===== src/rtl/mmu_tlb_search_ctrl.sv =====
// Sequential TLB search shared by IMMU and DMMU: round-robin grant, one entry
// read per two cycles, first (lowest-index) matching entry wins.
module mmu_tlb_search_ctrl #(
   parameter int ENTRY_NUM = 16,
   parameter int IDX_W     = 4
) (
   input  logic             clk,
   input  logic             rst,
   input  logic             i_req,
   input  logic [31:0]      i_ea,
   input  logic             i_as,
   input  logic             d_req,
   input  logic [31:0]      d_ea,
   input  logic             d_as,
   input  logic [7:0]       PID0,
   input  logic [7:0]       PID1,
   input  logic [7:0]       PID2,
   input  logic             tlb_wr_busy,
   output logic             tlb_rd_en,
   output logic [IDX_W-1:0] tlb_rd_idx,
   input  logic             tlb_entry_V,
   input  logic             tlb_entry_TS,
   input  logic [7:0]       tlb_entry_TID,
   input  logic [19:0]      tlb_entry_EPN,
   output logic             i_done,
   output logic             d_done,
   output logic             hit,
   output logic [IDX_W-1:0] hit_idx,
   output logic             busy
);

   typedef enum logic [1:0] {S_IDLE, S_RD, S_CMP, S_DONE} state_e;

   localparam logic [IDX_W-1:0] LAST_IDX = IDX_W'(ENTRY_NUM - 1);

   state_e           state_q, state_d;
   logic [IDX_W-1:0] idx_q, idx_d;
   logic [19:0]      epn_q, epn_d;
   logic             as_q, as_d;
   logic [7:0]       pid0_q, pid0_d, pid1_q, pid1_d, pid2_q, pid2_d;
   logic             side_q, side_d;   // 1 = DMMU owns the running search
   logic             last_q, last_d;   // 1 = DMMU won the last grant
   logic             hit_q, hit_d;
   logic [IDX_W-1:0] hit_idx_q, hit_idx_d;
   logic             grant_d, match;

   logic unused_ea;
   assign unused_ea = ^{i_ea[11:0], d_ea[11:0]};

   // On a tie, hand the search to whichever side did not win last time.
   assign grant_d = d_req && (!i_req || !last_q);

   assign match = tlb_entry_V && (tlb_entry_TS == as_q) && (tlb_entry_EPN == epn_q) &&
                  ((tlb_entry_TID == 8'd0) || (tlb_entry_TID == pid0_q) ||
                   (tlb_entry_TID == pid1_q) || (tlb_entry_TID == pid2_q));

   always_ff @(posedge clk or negedge rst) begin
      if (!rst) begin
         state_q   <= S_IDLE;
         idx_q     <= '0;
         epn_q     <= '0;
         as_q      <= 1'b0;
         pid0_q    <= '0;
         pid1_q    <= '0;
         pid2_q    <= '0;
         side_q    <= 1'b0;
         last_q    <= 1'b0;
         hit_q     <= 1'b0;
         hit_idx_q <= '0;
      end else begin
         state_q   <= state_d;
         idx_q     <= idx_d;
         epn_q     <= epn_d;
         as_q      <= as_d;
         pid0_q    <= pid0_d;
         pid1_q    <= pid1_d;
         pid2_q    <= pid2_d;
         side_q    <= side_d;
         last_q    <= last_d;
         hit_q     <= hit_d;
         hit_idx_q <= hit_idx_d;
      end
   end

   always_comb begin
      state_d   = state_q;
      idx_d     = idx_q;
      epn_d     = epn_q;
      as_d      = as_q;
      pid0_d    = pid0_q;
      pid1_d    = pid1_q;
      pid2_d    = pid2_q;
      side_d    = side_q;
      last_d    = last_q;
      hit_d     = hit_q;
      hit_idx_d = hit_idx_q;
      tlb_rd_en = 1'b0;
      i_done    = 1'b0;
      d_done    = 1'b0;
      unique case (state_q)
         S_IDLE: begin
            if (i_req || d_req) begin
               side_d  = grant_d;
               last_d  = grant_d;
               epn_d   = grant_d ? d_ea[31:12] : i_ea[31:12];
               as_d    = grant_d ? d_as : i_as;
               pid0_d  = PID0;
               pid1_d  = PID1;
               pid2_d  = PID2;
               idx_d   = '0;
               state_d = S_RD;
            end
         end
         S_RD: begin
            if (!tlb_wr_busy) begin
               tlb_rd_en = 1'b1;
               state_d   = S_CMP;
            end
         end
         S_CMP: begin
            // A concurrent tlbwe may have changed any entry: restart from 0.
            if (tlb_wr_busy) begin
               idx_d   = '0;
               state_d = S_RD;
            end else if (match) begin
               hit_d     = 1'b1;
               hit_idx_d = idx_q;
               state_d   = S_DONE;
            end else if (idx_q == LAST_IDX) begin
               hit_d     = 1'b0;
               hit_idx_d = '0;
               state_d   = S_DONE;
            end else begin
               idx_d   = idx_q + 1'b1;
               state_d = S_RD;
            end
         end
         S_DONE: begin
            i_done  = !side_q;
            d_done  = side_q;
            state_d = S_IDLE;
         end
         default: state_d = S_IDLE;
      endcase
   end

   assign tlb_rd_idx = idx_q;
   assign hit        = hit_q;
   assign hit_idx    = hit_idx_q;
   assign busy       = (state_q != S_IDLE);

endmodule


===== config.mk =====
export PLATFORM = ihp-sg13g2
export DESIGN_NAME = mmu_tlb_search_ctrl
export DESIGN_NICKNAME = d
export VERILOG_FILES = /design/src/rtl/mmu_tlb_search_ctrl.sv
export SDC_FILE = /design/constraint.sdc
export NUM_CORES = 1
export LEC_CHECK = 0
export BUFFER_PORTS_ARGS = -buffer_cell sg13g2_buf_2
export CORE_MARGIN = 24
export CORE_UTILIZATION = 30
export DETAILED_ROUTE_END_ITERATION = 16
export GPL_ROUTABILITY_DRIVEN = 0
export HOLD_SLACK_MARGIN = 0.03
export SLEW_MARGIN = 20
export SYNTH_ARGS = -nofsm -noshare
export SYNTH_HDL_FRONTEND = slang
export SYNTH_SLANG_ARGS = --single-unit

===== constraint.sdc =====
create_clock -name clk -period 1.4 [get_ports clk]
set_input_delay 0 -clock clk [delete_from_list [all_inputs] [get_ports clk]]
set_output_delay 0 -clock clk [all_outputs]
set_load 0.005 [all_outputs]

==> results of run 1 <==
metal layers:
layer | vias to the layer above | track usage (%)
Metal2 | 1276 | 15.0
Metal5 | - | 0
Metal1 | 1549 | -
Metal4 | 0 | 0.107
Metal3 | 35 | 9.91
cells by family after synthesis:
kind of cell              Yosys count
DFF                                57
xor gates and xnor gates           45
muxes                              28
and+or+nand+nor                    97
AOI/OAI and AO/OA                  56
buffers and inverters              18
critical path: stages (launching register included):
cell           delay (ns)
dfrbpq_2             0.21
nand2_2              0.08
and2_1               0.13
buf_2                0.13
and2_1               0.10
a21oi_1              0.09
dlygate4sd3_1        0.40
a21oi_1              0.06
timing repair:
item	in CTS	in global routing
endpoints found under the setup margin	0	30
hold buffers	70	0
gates resized for setup	0	7
setup buffers	0	4
hold endpoints to repair	55	0
worst paths after layout:
check | from | end | slack (ns) | cells after the start
worst min-delay path | tlb_entry_V | tlb_rd_idx[1] | 0.06 | 6
min in group asynchronous | rst | epn_q[14] | 0.28 | 2
worst min register to register | hit | hit | 0.30 | 2
worst max register to register | last_q | epn_q[17] | 0.09 | 7
worst max-delay path | last_q | epn_q[17] | 0.09 | 7
max in group asynchronous | rst | pid1_q[1] | 0.67 | 4
cells in the final DEF (no fill, tap or decap), types with 3 or more instances in the layout:
cell type,instances
dlygate4sd3_1,70
buf_1,24
nor4_1,11
inv_1,14
nor2_1,31
dfrbpq_1,56
nand2_2,4
and2_1,25
xnor2_1,5
o21ai_1,6
buf_2,124
nand4_1,3
xor2_1,40
nor2b_1,4
a21oi_1,45
buf_8,17
a221oi_1,3
nor3_1,7
mux2_1,28
power breakdown:
part | switching, mW | internal, mW | total (mW)
sequential | 0.316 | 3.16 | 3.47
clock | 0.505 | 0.874 | 1.38
combinational | 0.705 | 1.05 | 1.76
total | 1.53 | 5.08 | 6.61
layout make-up:
cell class | instances | share of cell area, %
clock inverter | 7 | 0.458
sequential | 57 | 33.6
multi-input combinational | 226 | 31.0
inverter | 7 | 0.458
clock buffer | 17 | 4.71
timing repair buffer | 220 | 29.8
flip-flops by register name, indices dropped and copies added, names as in the netlist:
register	flops
as_q	1
tlb_rd_idx	4
epn_q	20
hit_idx	4
last_q	1
pid2_q	8
pid0_q	8
pid1_q	8
hit	1
state_q	2
==> reports/metrics.yaml, run 1 <==
antenna_found_initial: 0
hold_path_class: "input pin to flip-flop"
multi_input_area_sq_um: 2580
port_buffers: 113
syn_to_final_growth_pct: 51.8
path_clk_slew_ns: 0.03
place_ws_ns: 0.0566
drc: 0
hold_viol: 0
drt_iter0_drc: 118
leakage_nw: 666
grt_max_degree: 17
synth_area_leader_cell: "dfrbpq_1"
grt_util_all_layers_pct: 6.11
metal4WireLength_um: 190
dp_hpwl_um: 11000
rsz0062_at_grt: "false"
arrival_ns: 1.52
grt_pass1_vias: 3213
slew_violations: 0
cts_root_buf: "buf_4"
ys_seq_elements: 57
crit_path_end_kind: "flip-flop"
routed_wirelength_um: 14700
die_w_um: 183
dp.cells: 436
antenna_left: 0
n_tap_cell: 0
ios: 138
synth-compound-area-share_pct: 9.63
diodes: 0
wl_metal3_um: 6690
synth_comb_area_leader: "simple AND/OR/NAND/NOR gates"
drv_cap: 0
cts_buffers: 17
synth_ff_type: "dfrbpq_1"
firstDrtPassIters: 4
holdWs_ns: 0.0557
cts.sink_count: 57
finalPower_mw: 6.61
muxShareOfSynthArea_pct: 9.27
vias_per_cell: 5.36
fill_cells: 1031
p_per_area_nw_per_um2: 795
synth.net_count: 426
yosys.area_share.simple_pct: 16.1
die_area_sq_um: 33500
core_sq_um: 17800
path_max_fanout: 7
yosys.area_share.xor_xnor_pct: 11.9
clock.fmax_ghz: 0.764
worst_pin_slew_ns: 0.232
wirelength_metal2_um: 7810
max_slew_margin_pct: 90.7
tns_ns: 0
finalSetupViolations: 0
period_needed_ns: 1.31
die_h_um: 183
syn_inst: 301
fin_worst_skew_ns: 0.00690
ir_drop_mv: 6.84
initial_core_util_pct: 30.7
top_layer: "Metal4"
clockBufferDepth: 2
finish.instance_area_sq_um: 8320
overflow: 0
nets: 654
worst_slack_ns: 0.0905
synth.most_common_cell: "dfrbpq_1"
row_count: 35
seq_area_sq_um: 2790
num_vias: 2860
clkLatencyLatePin_ns: 0.33
crit_path_start_kind: "flip-flop"
critPathKind: "flip-flop to flip-flop"
period_share_pct: 93.5
syn_avg_cell_area_sq_um: 18.2
seq_area_frac_synth_pct: 51.0
required_ns: 1.61
synth_cell_types: 25
synth_area_leaders: "dfrbpq_1 (51%), xor2_1 (11%), mux2_1 (9.3%)"
yosys_warnings: 1
cts_tree: "built"
place_area_sq_um: 6690
yosys-top-cells-count: "dfrbpq_1 (57), a21oi_1 (45), xor2_1 (40), nor2_1 (31), mux2_1 (28)"
ctsHtreeMaxLevel: 4
synth_area_sq_um: 5480
synth_top_area_share_pct: 51.0
layout-drive-gt1-share_pct: 28.3
grt_pass1_wl_um: 22600
wl_per_cell_um: 27.5
violations: "fanout limit"
post-route-util_pct: 46.6
stdcell_count: 534
status: "finished, violations left"
drv_fanout: 1
No activity file was read; power rests on OpenSTA's default activity.
==> inputs of run 2 (changes only) <==
--- a/config.mk
+++ b/config.mk
@@ -5,7 +5,7 @@
 export SDC_FILE = /design/constraint.sdc
 export NUM_CORES = 1
 export LEC_CHECK = 0
-export BUFFER_PORTS_ARGS = -buffer_cell sg13g2_buf_2
+export BUFFER_PORTS_ARGS = -buffer_cell sg13g2_buf_4
 export CORE_MARGIN = 24
 export CORE_UTILIZATION = 30
 export DETAILED_ROUTE_END_ITERATION = 16
==> run 2 against run 1 <==
Final area is 7.4% higher. Cell count is 0.56% higher. The flow still finishes with violations (fanout limit). Clock power hardly changed. Combinational power up 5%.
==> reports/metrics.yaml, run 2 (synthesis gave the netlist of run 1 again) <==
grt_pass1_vias: 3201
path_clk_slew_ns: 0.03
crit_path_start_kind: "flip-flop"
layout_common_cells: "buf_4 (114), dlygate4sd3_1 (70), dfrbpq_1 (56)"
nets: 657
period_needed_ns: 1.29
period_share_pct: 92.2
holdPathStages: 4
initial_core_util_pct: 30.7
finalPower_mw: 6.69
place_ws_ns: 0.0355
critPathKind: "flip-flop to flip-flop"
cts_root_buf: "buf_4"
clockBufferDepth: 2
clockPowerShare_pct: 20.4
crit_chain: "xor2_1 -> nor4_2 -> nand4_1 -> buf_2 -> nor3_2 -> nand2_2 -> a221oi_1"
whs_endpoint: "state_q[0]"
overflow: 0
num_vias: 2887
cts_buffers: 17
timing.rr.end: "tlb_rd_idx[0]"
leakage_nw: 643
max_slew_margin_pct: 91.0
antenna_found_initial: 0
crit_path_end_kind: "flip-flop"
drv_fanout: 1
drc: 0
seqPwrFrac_pct: 52.1
grt_pass1_wl_um: 22700
firstDrtPassIters: 4
row_count: 35
critPathBufInv: 1
routed_wirelength_um: 14800
clock.fmax_ghz: 0.775
antenna_left: 0
ios: 138
final_common_cell: "buf_4"
fin_worst_skew_ns: 0.00313
crit_family: "simple AND/OR/NAND/NOR gates"
hold_viol: 0
diodes: 0
p_int_mw: 5.15
power.switching_mw: 1.53
largest_register_ffs: 20
wl_per_cell_um: 27.5
ctsHtreeMaxLevel: 4
ir_drop_mv: 5.88
p_per_area_nw_per_um2: 749
timing.reg2reg.setup_slack_ns: 0.11
slew_violations: 0
fill_cells: 990
rsz0062_at_grt: "true"
grt_max_degree: 17
die_area_sq_um: 33500
cpPeakStageDelay_ns: 0.18
dp_hpwl_um: 11200
cp_slowest_cell: "dfrbpq_1"
hold_path_class: "input pin to flip-flop"
post-route-util_pct: 50.1
port_buffers: 113
timing.rr.start: "epn_q[15]"
holdWs_ns: 0.0645
arrival_ns: 1.47
layout-drive-gt1-share_pct: 27.9
finalSetupViolations: 0
vias_per_cell: 5.38
min-delay-start: "i_req"
clkLatencyLatePin_ns: 0.33
n_tap_cell: 0
seq_area_sq_um: 2790
cts_tree: "built"
worst_slack_ns: 0.109
die_w_um: 183
path_max_fanout: 7
drv_cap: 0
r2r_cells: 7
worst_pin_slew_ns: 0.227
grt_util_all_layers_pct: 6.15
top_register: "epn_q"
syn_to_final_growth_pct: 63.0
sw_frac_of_total_pct: 22.9
combPwrFrac_pct: 27.5
required_ns: 1.58
cts.sink_count: 57
violations: "fanout limit"
core_sq_um: 17800
drt_iter0_drc: 82
status: "finished, violations left"
die_h_um: 183
multi_input_area_sq_um: 2570
==> run 2: cell types whose count changed in the layout (fill, tap and decap cells not counted), sizes merged <==
cell / change
buf: +3
==> run 2: metal layers <==
metal | wire length [um] | vias to the layer above | part of all wire (%) | GRT usage [%]
Metal3 | 6850 | 34 | 46 | 10.3
Metal4 | 187 | 0 | 1.3 | 0
Metal1 | - | 1548 | - | -
Metal2 | 7730 | 1305 | 52 | 14.7
Metal5 | 0 | - | 0 | 0
==> run 2: cell type report <==
cell class | count | area share, %
Inverter | 7 | 0.427
Multi-Input combinational cell | 226 | 28.8
Timing Repair Buffer | 223 | 34.7
Clock buffer | 17 | 4.39
Sequential cell | 57 | 31.3
Clock inverter | 7 | 0.427
==> run 2: worst max path at each step <==
stage / slack (ns) / start / depth (start not counted) / to
global route: -0.008 / epn_q[15] / 7 / tlb_rd_idx[0]
detailed placement: 0.04 / epn_q[15] / 6 / tlb_rd_idx[1]
CTS: 0.03 / epn_q[15] / 6 / tlb_rd_idx[1]
global placement: 0.11 / epn_q[9] / 6 / tlb_rd_idx[0]
finish: 0.11 / epn_q[15] / 7 / tlb_rd_idx[0]
floorplan: 0.22 / epn_q[9] / 6 / tlb_rd_idx[0]
==> run 2: what timing repair did <==
action                                 4_1_cts  5_1_grt
setup buffers                                0        2
setup endpoints to repair                    0       23
hold buffers                                70        0
endpoints found under the hold margin       54        0
resized for setup                            0        8
==> run 2: power by group through the flow <==
stage	combinational, mW	clock [mW]	sequential (mW)
CTS	1.83	1.39	3.48
detailed placement	1.62	0	3.50
global route	2.03	1.47	3.54
floorplan	1.09	0	3.40
finish	1.84	1.37	3.48
global placement	1.58	0	3.48
==> run 2: metrics by stage <==
stage | std cells | setup TNS [ns] | instance area [sq um]
CTS | 535 | 0 | 8900
finish | 537 | 0 | 8930
global route | 537 | -0.00826 | 8930
floorplan | 301 | 0 | 5480
detailed placement | 441 | 0 | 7320
global placement | 441 | 0 | 7320
==> run 2: worst min-delay path, cell delays in order <==
cell and delay, ns:
buf_4 0.07, nor3_1 0.05, or2_1 0.16, nand2_1 0.05
==> inputs of run 3 (changes only) <==
--- a/config.mk
+++ b/config.mk
@@ -7,10 +7,12 @@
 export LEC_CHECK = 0
 export BUFFER_PORTS_ARGS = -buffer_cell sg13g2_buf_4
 export CORE_MARGIN = 24
-export CORE_UTILIZATION = 30
+export CORE_UTILIZATION = 45
 export DETAILED_ROUTE_END_ITERATION = 16
 export GPL_ROUTABILITY_DRIVEN = 0
+export GPL_TIMING_DRIVEN = 0
 export HOLD_SLACK_MARGIN = 0.03
+export PLACE_DENSITY = 0.75
 export SLEW_MARGIN = 20
 export SYNTH_ARGS = -nofsm -noshare
 export SYNTH_HDL_FRONTEND = slang
==> run 3 against run 2 <==
The flow still finishes with violations (fanout limit). Clock skew fell by 0.00081 ns. Routed wire length rose by 5.1%. Clock power barely moved. Worst hold slack got worse by 0.019 ns. Critical path type unchanged.
==> reports/metrics.yaml, run 3 (synthesis gave the netlist of run 1 again) <==
routed_wirelength_um: 15500
path_max_fanout: 6
layout-drive-gt1-share_pct: 26.5
fill_cells: 453
slew_violations: 0
clock.fmax_ghz: 0.770
largest_register_ffs: 20
n_tap_cell: 0
row_count: 28
drv_fanout: 1
critPathBufInv: 1
grt_util_all_layers_pct: 8.82
clockBufferDepth: 2
antenna_found_initial: 0
antenna_left: 0
ios: 138
period_share_pct: 92.8
ctsHtreeMaxLevel: 4
crit_chain: "nor2b_2 -> and2_1 -> nand4_1 -> nor3_2 -> nand2_2 -> buf_4 -> mux2_1"
die_area_sq_um: 25100
period_needed_ns: 1.30
cts_tree: "built"
critPathKind: "flip-flop to flip-flop"
worst_pin_slew_ns: 0.308
arrival_ns: 1.51
drt_iter0_drc: 280
cts_root_buf: "buf_4"
status: "finished, violations left"
initial_core_util_pct: 47.1
tns_ns: 0
crit_path_end_kind: "flip-flop"
dp.cells: 434
crit_path_start_kind: "flip-flop"
nets: 656
hold_path_class: "input pin to flip-flop"
final_common_cell: "buf_4"
finalSetupViolations: 0
num_vias: 2974
cts_buffers: 17
wl_per_cell_um: 29.0
ir_drop_mv: 11.1
worst_slack_ns: 0.101
port_buffers: 113
place_ws_ns: -0.0801
overflow: 0
crit_family: "simple AND/OR/NAND/NOR gates"
grt_pass1_wl_um: 23900
drc: 0
clkLatencyLatePin_ns: 0.33
stdcell_count: 536
dp_hpwl_um: 11400
grt_pass1_vias: 3285
grt_max_degree: 17
vias_per_cell: 5.55
top_register: "epn_q"
die_h_um: 158
firstDrtPassIters: 4
p_per_area_nw_per_um2: 751
cpPeakStageDelay_ns: 0.23
max_slew_margin_pct: 87.7
leakage_nw: 267
cp_slowest_cell: "dfrbpq_1"
path_clk_slew_ns: 0.03
syn_to_final_growth_pct: 62.7
diodes: 0
cts.sink_count: 57
layout_common_cells: "buf_4 (115), dlygate4sd3_1 (70), dfrbpq_1 (57)"
die_w_um: 158
drv_cap: 0
hold_viol: 0
violations: "fanout limit"
core_sq_um: 11600
fin_worst_skew_ns: 0.00232
required_ns: 1.61
run 3: area by class of cell:
cell class | count | area (sq um) | area share [%]
Timing Repair Buffer | 211 | 3000 | 33.7
Sequential cell | 57 | 2790 | 31.3
Multi-Input combinational cell | 226 | 2570 | 28.9
Clock buffer | 17 | 392 | 4.40
Buffer | 11 | 79.8 | 0.895
Clock inverter | 7 | 38.1 | 0.427
Inverter | 7 | 38.1 | 0.427
run 3: final timing paths:
| kind | slack (ns) | start | cells past startpoint | endpoint |
|---|---|---|---|---|
| setup reg to reg | 0.10 | state_q[1] | 7 | hit_idx[2] |
| hold / removal | 0.05 | tlb_entry_V | 6 | tlb_rd_idx[1] |
| min in group asynchronous | 0.39 | rst | 3 | pid2_q[5] |
| hold reg to reg | 0.31 | hit | 2 | hit |
| setup / recovery | 0.10 | state_q[1] | 7 | hit_idx[2] |
| max in group asynchronous | 0.43 | rst | 5 | pid0_q[3] |
run 3: what timing repair did:
item	in CTS	in global routing
setup endpoints to repair	15	15
endpoints found under the hold margin	54	0
cloned	0	0
hold buffers	70	0
resized for setup	2	2
setup buffers	2	6
pin swaps	1	2
run 3: where the power goes:
group | switching (mW) | total [mW] | internal, mW
logic | 0.751 | 1.83 | 1.08
clock network | 0.499 | 1.37 | 0.874
registers | 0.337 | 3.49 | 3.15
run 3: stage by stage:
| step | instance area [sq um] | hold slack, ns | utilization, % | power [mW] |
|---|---|---|---|---|
| 3_3_place_gp | 7120 | 0.195 | 61.2 | 5.00 |
| 6_report | 8920 | 0.0456 | 76.6 | 6.69 |
| 5_1_grt | 8920 | 0.0409 | 76.6 | 7.04 |
| 4_1_cts | 8860 | 0.0386 | 76.1 | 6.67 |
| 2_1_floorplan | 5480 | 0.0312 | - | 4.49 |
| 3_5_place_dp | 7260 | 0.196 | 62.4 | 5.13 |
run 3: per-layer routing:
metal	wire, um	vias up	GRT usage (%)	share of wire [%]
Metal1	-	1555	-	-
Metal2	8510	1344	22.9	55
Metal3	6410	75	12.9	41
Metal4	607	0	0.741	3.9
Metal5	0	-	0	0
run 3: worst reg2reg max path: stages (launching register included):
cell,delay (ns)
dfrbpq_1,0.23
nor2b_2,0.17
and2_1,0.14
nand4_1,0.16
nor3_2,0.15
nand2_2,0.10
buf_4,0.11
mux2_1,0.13
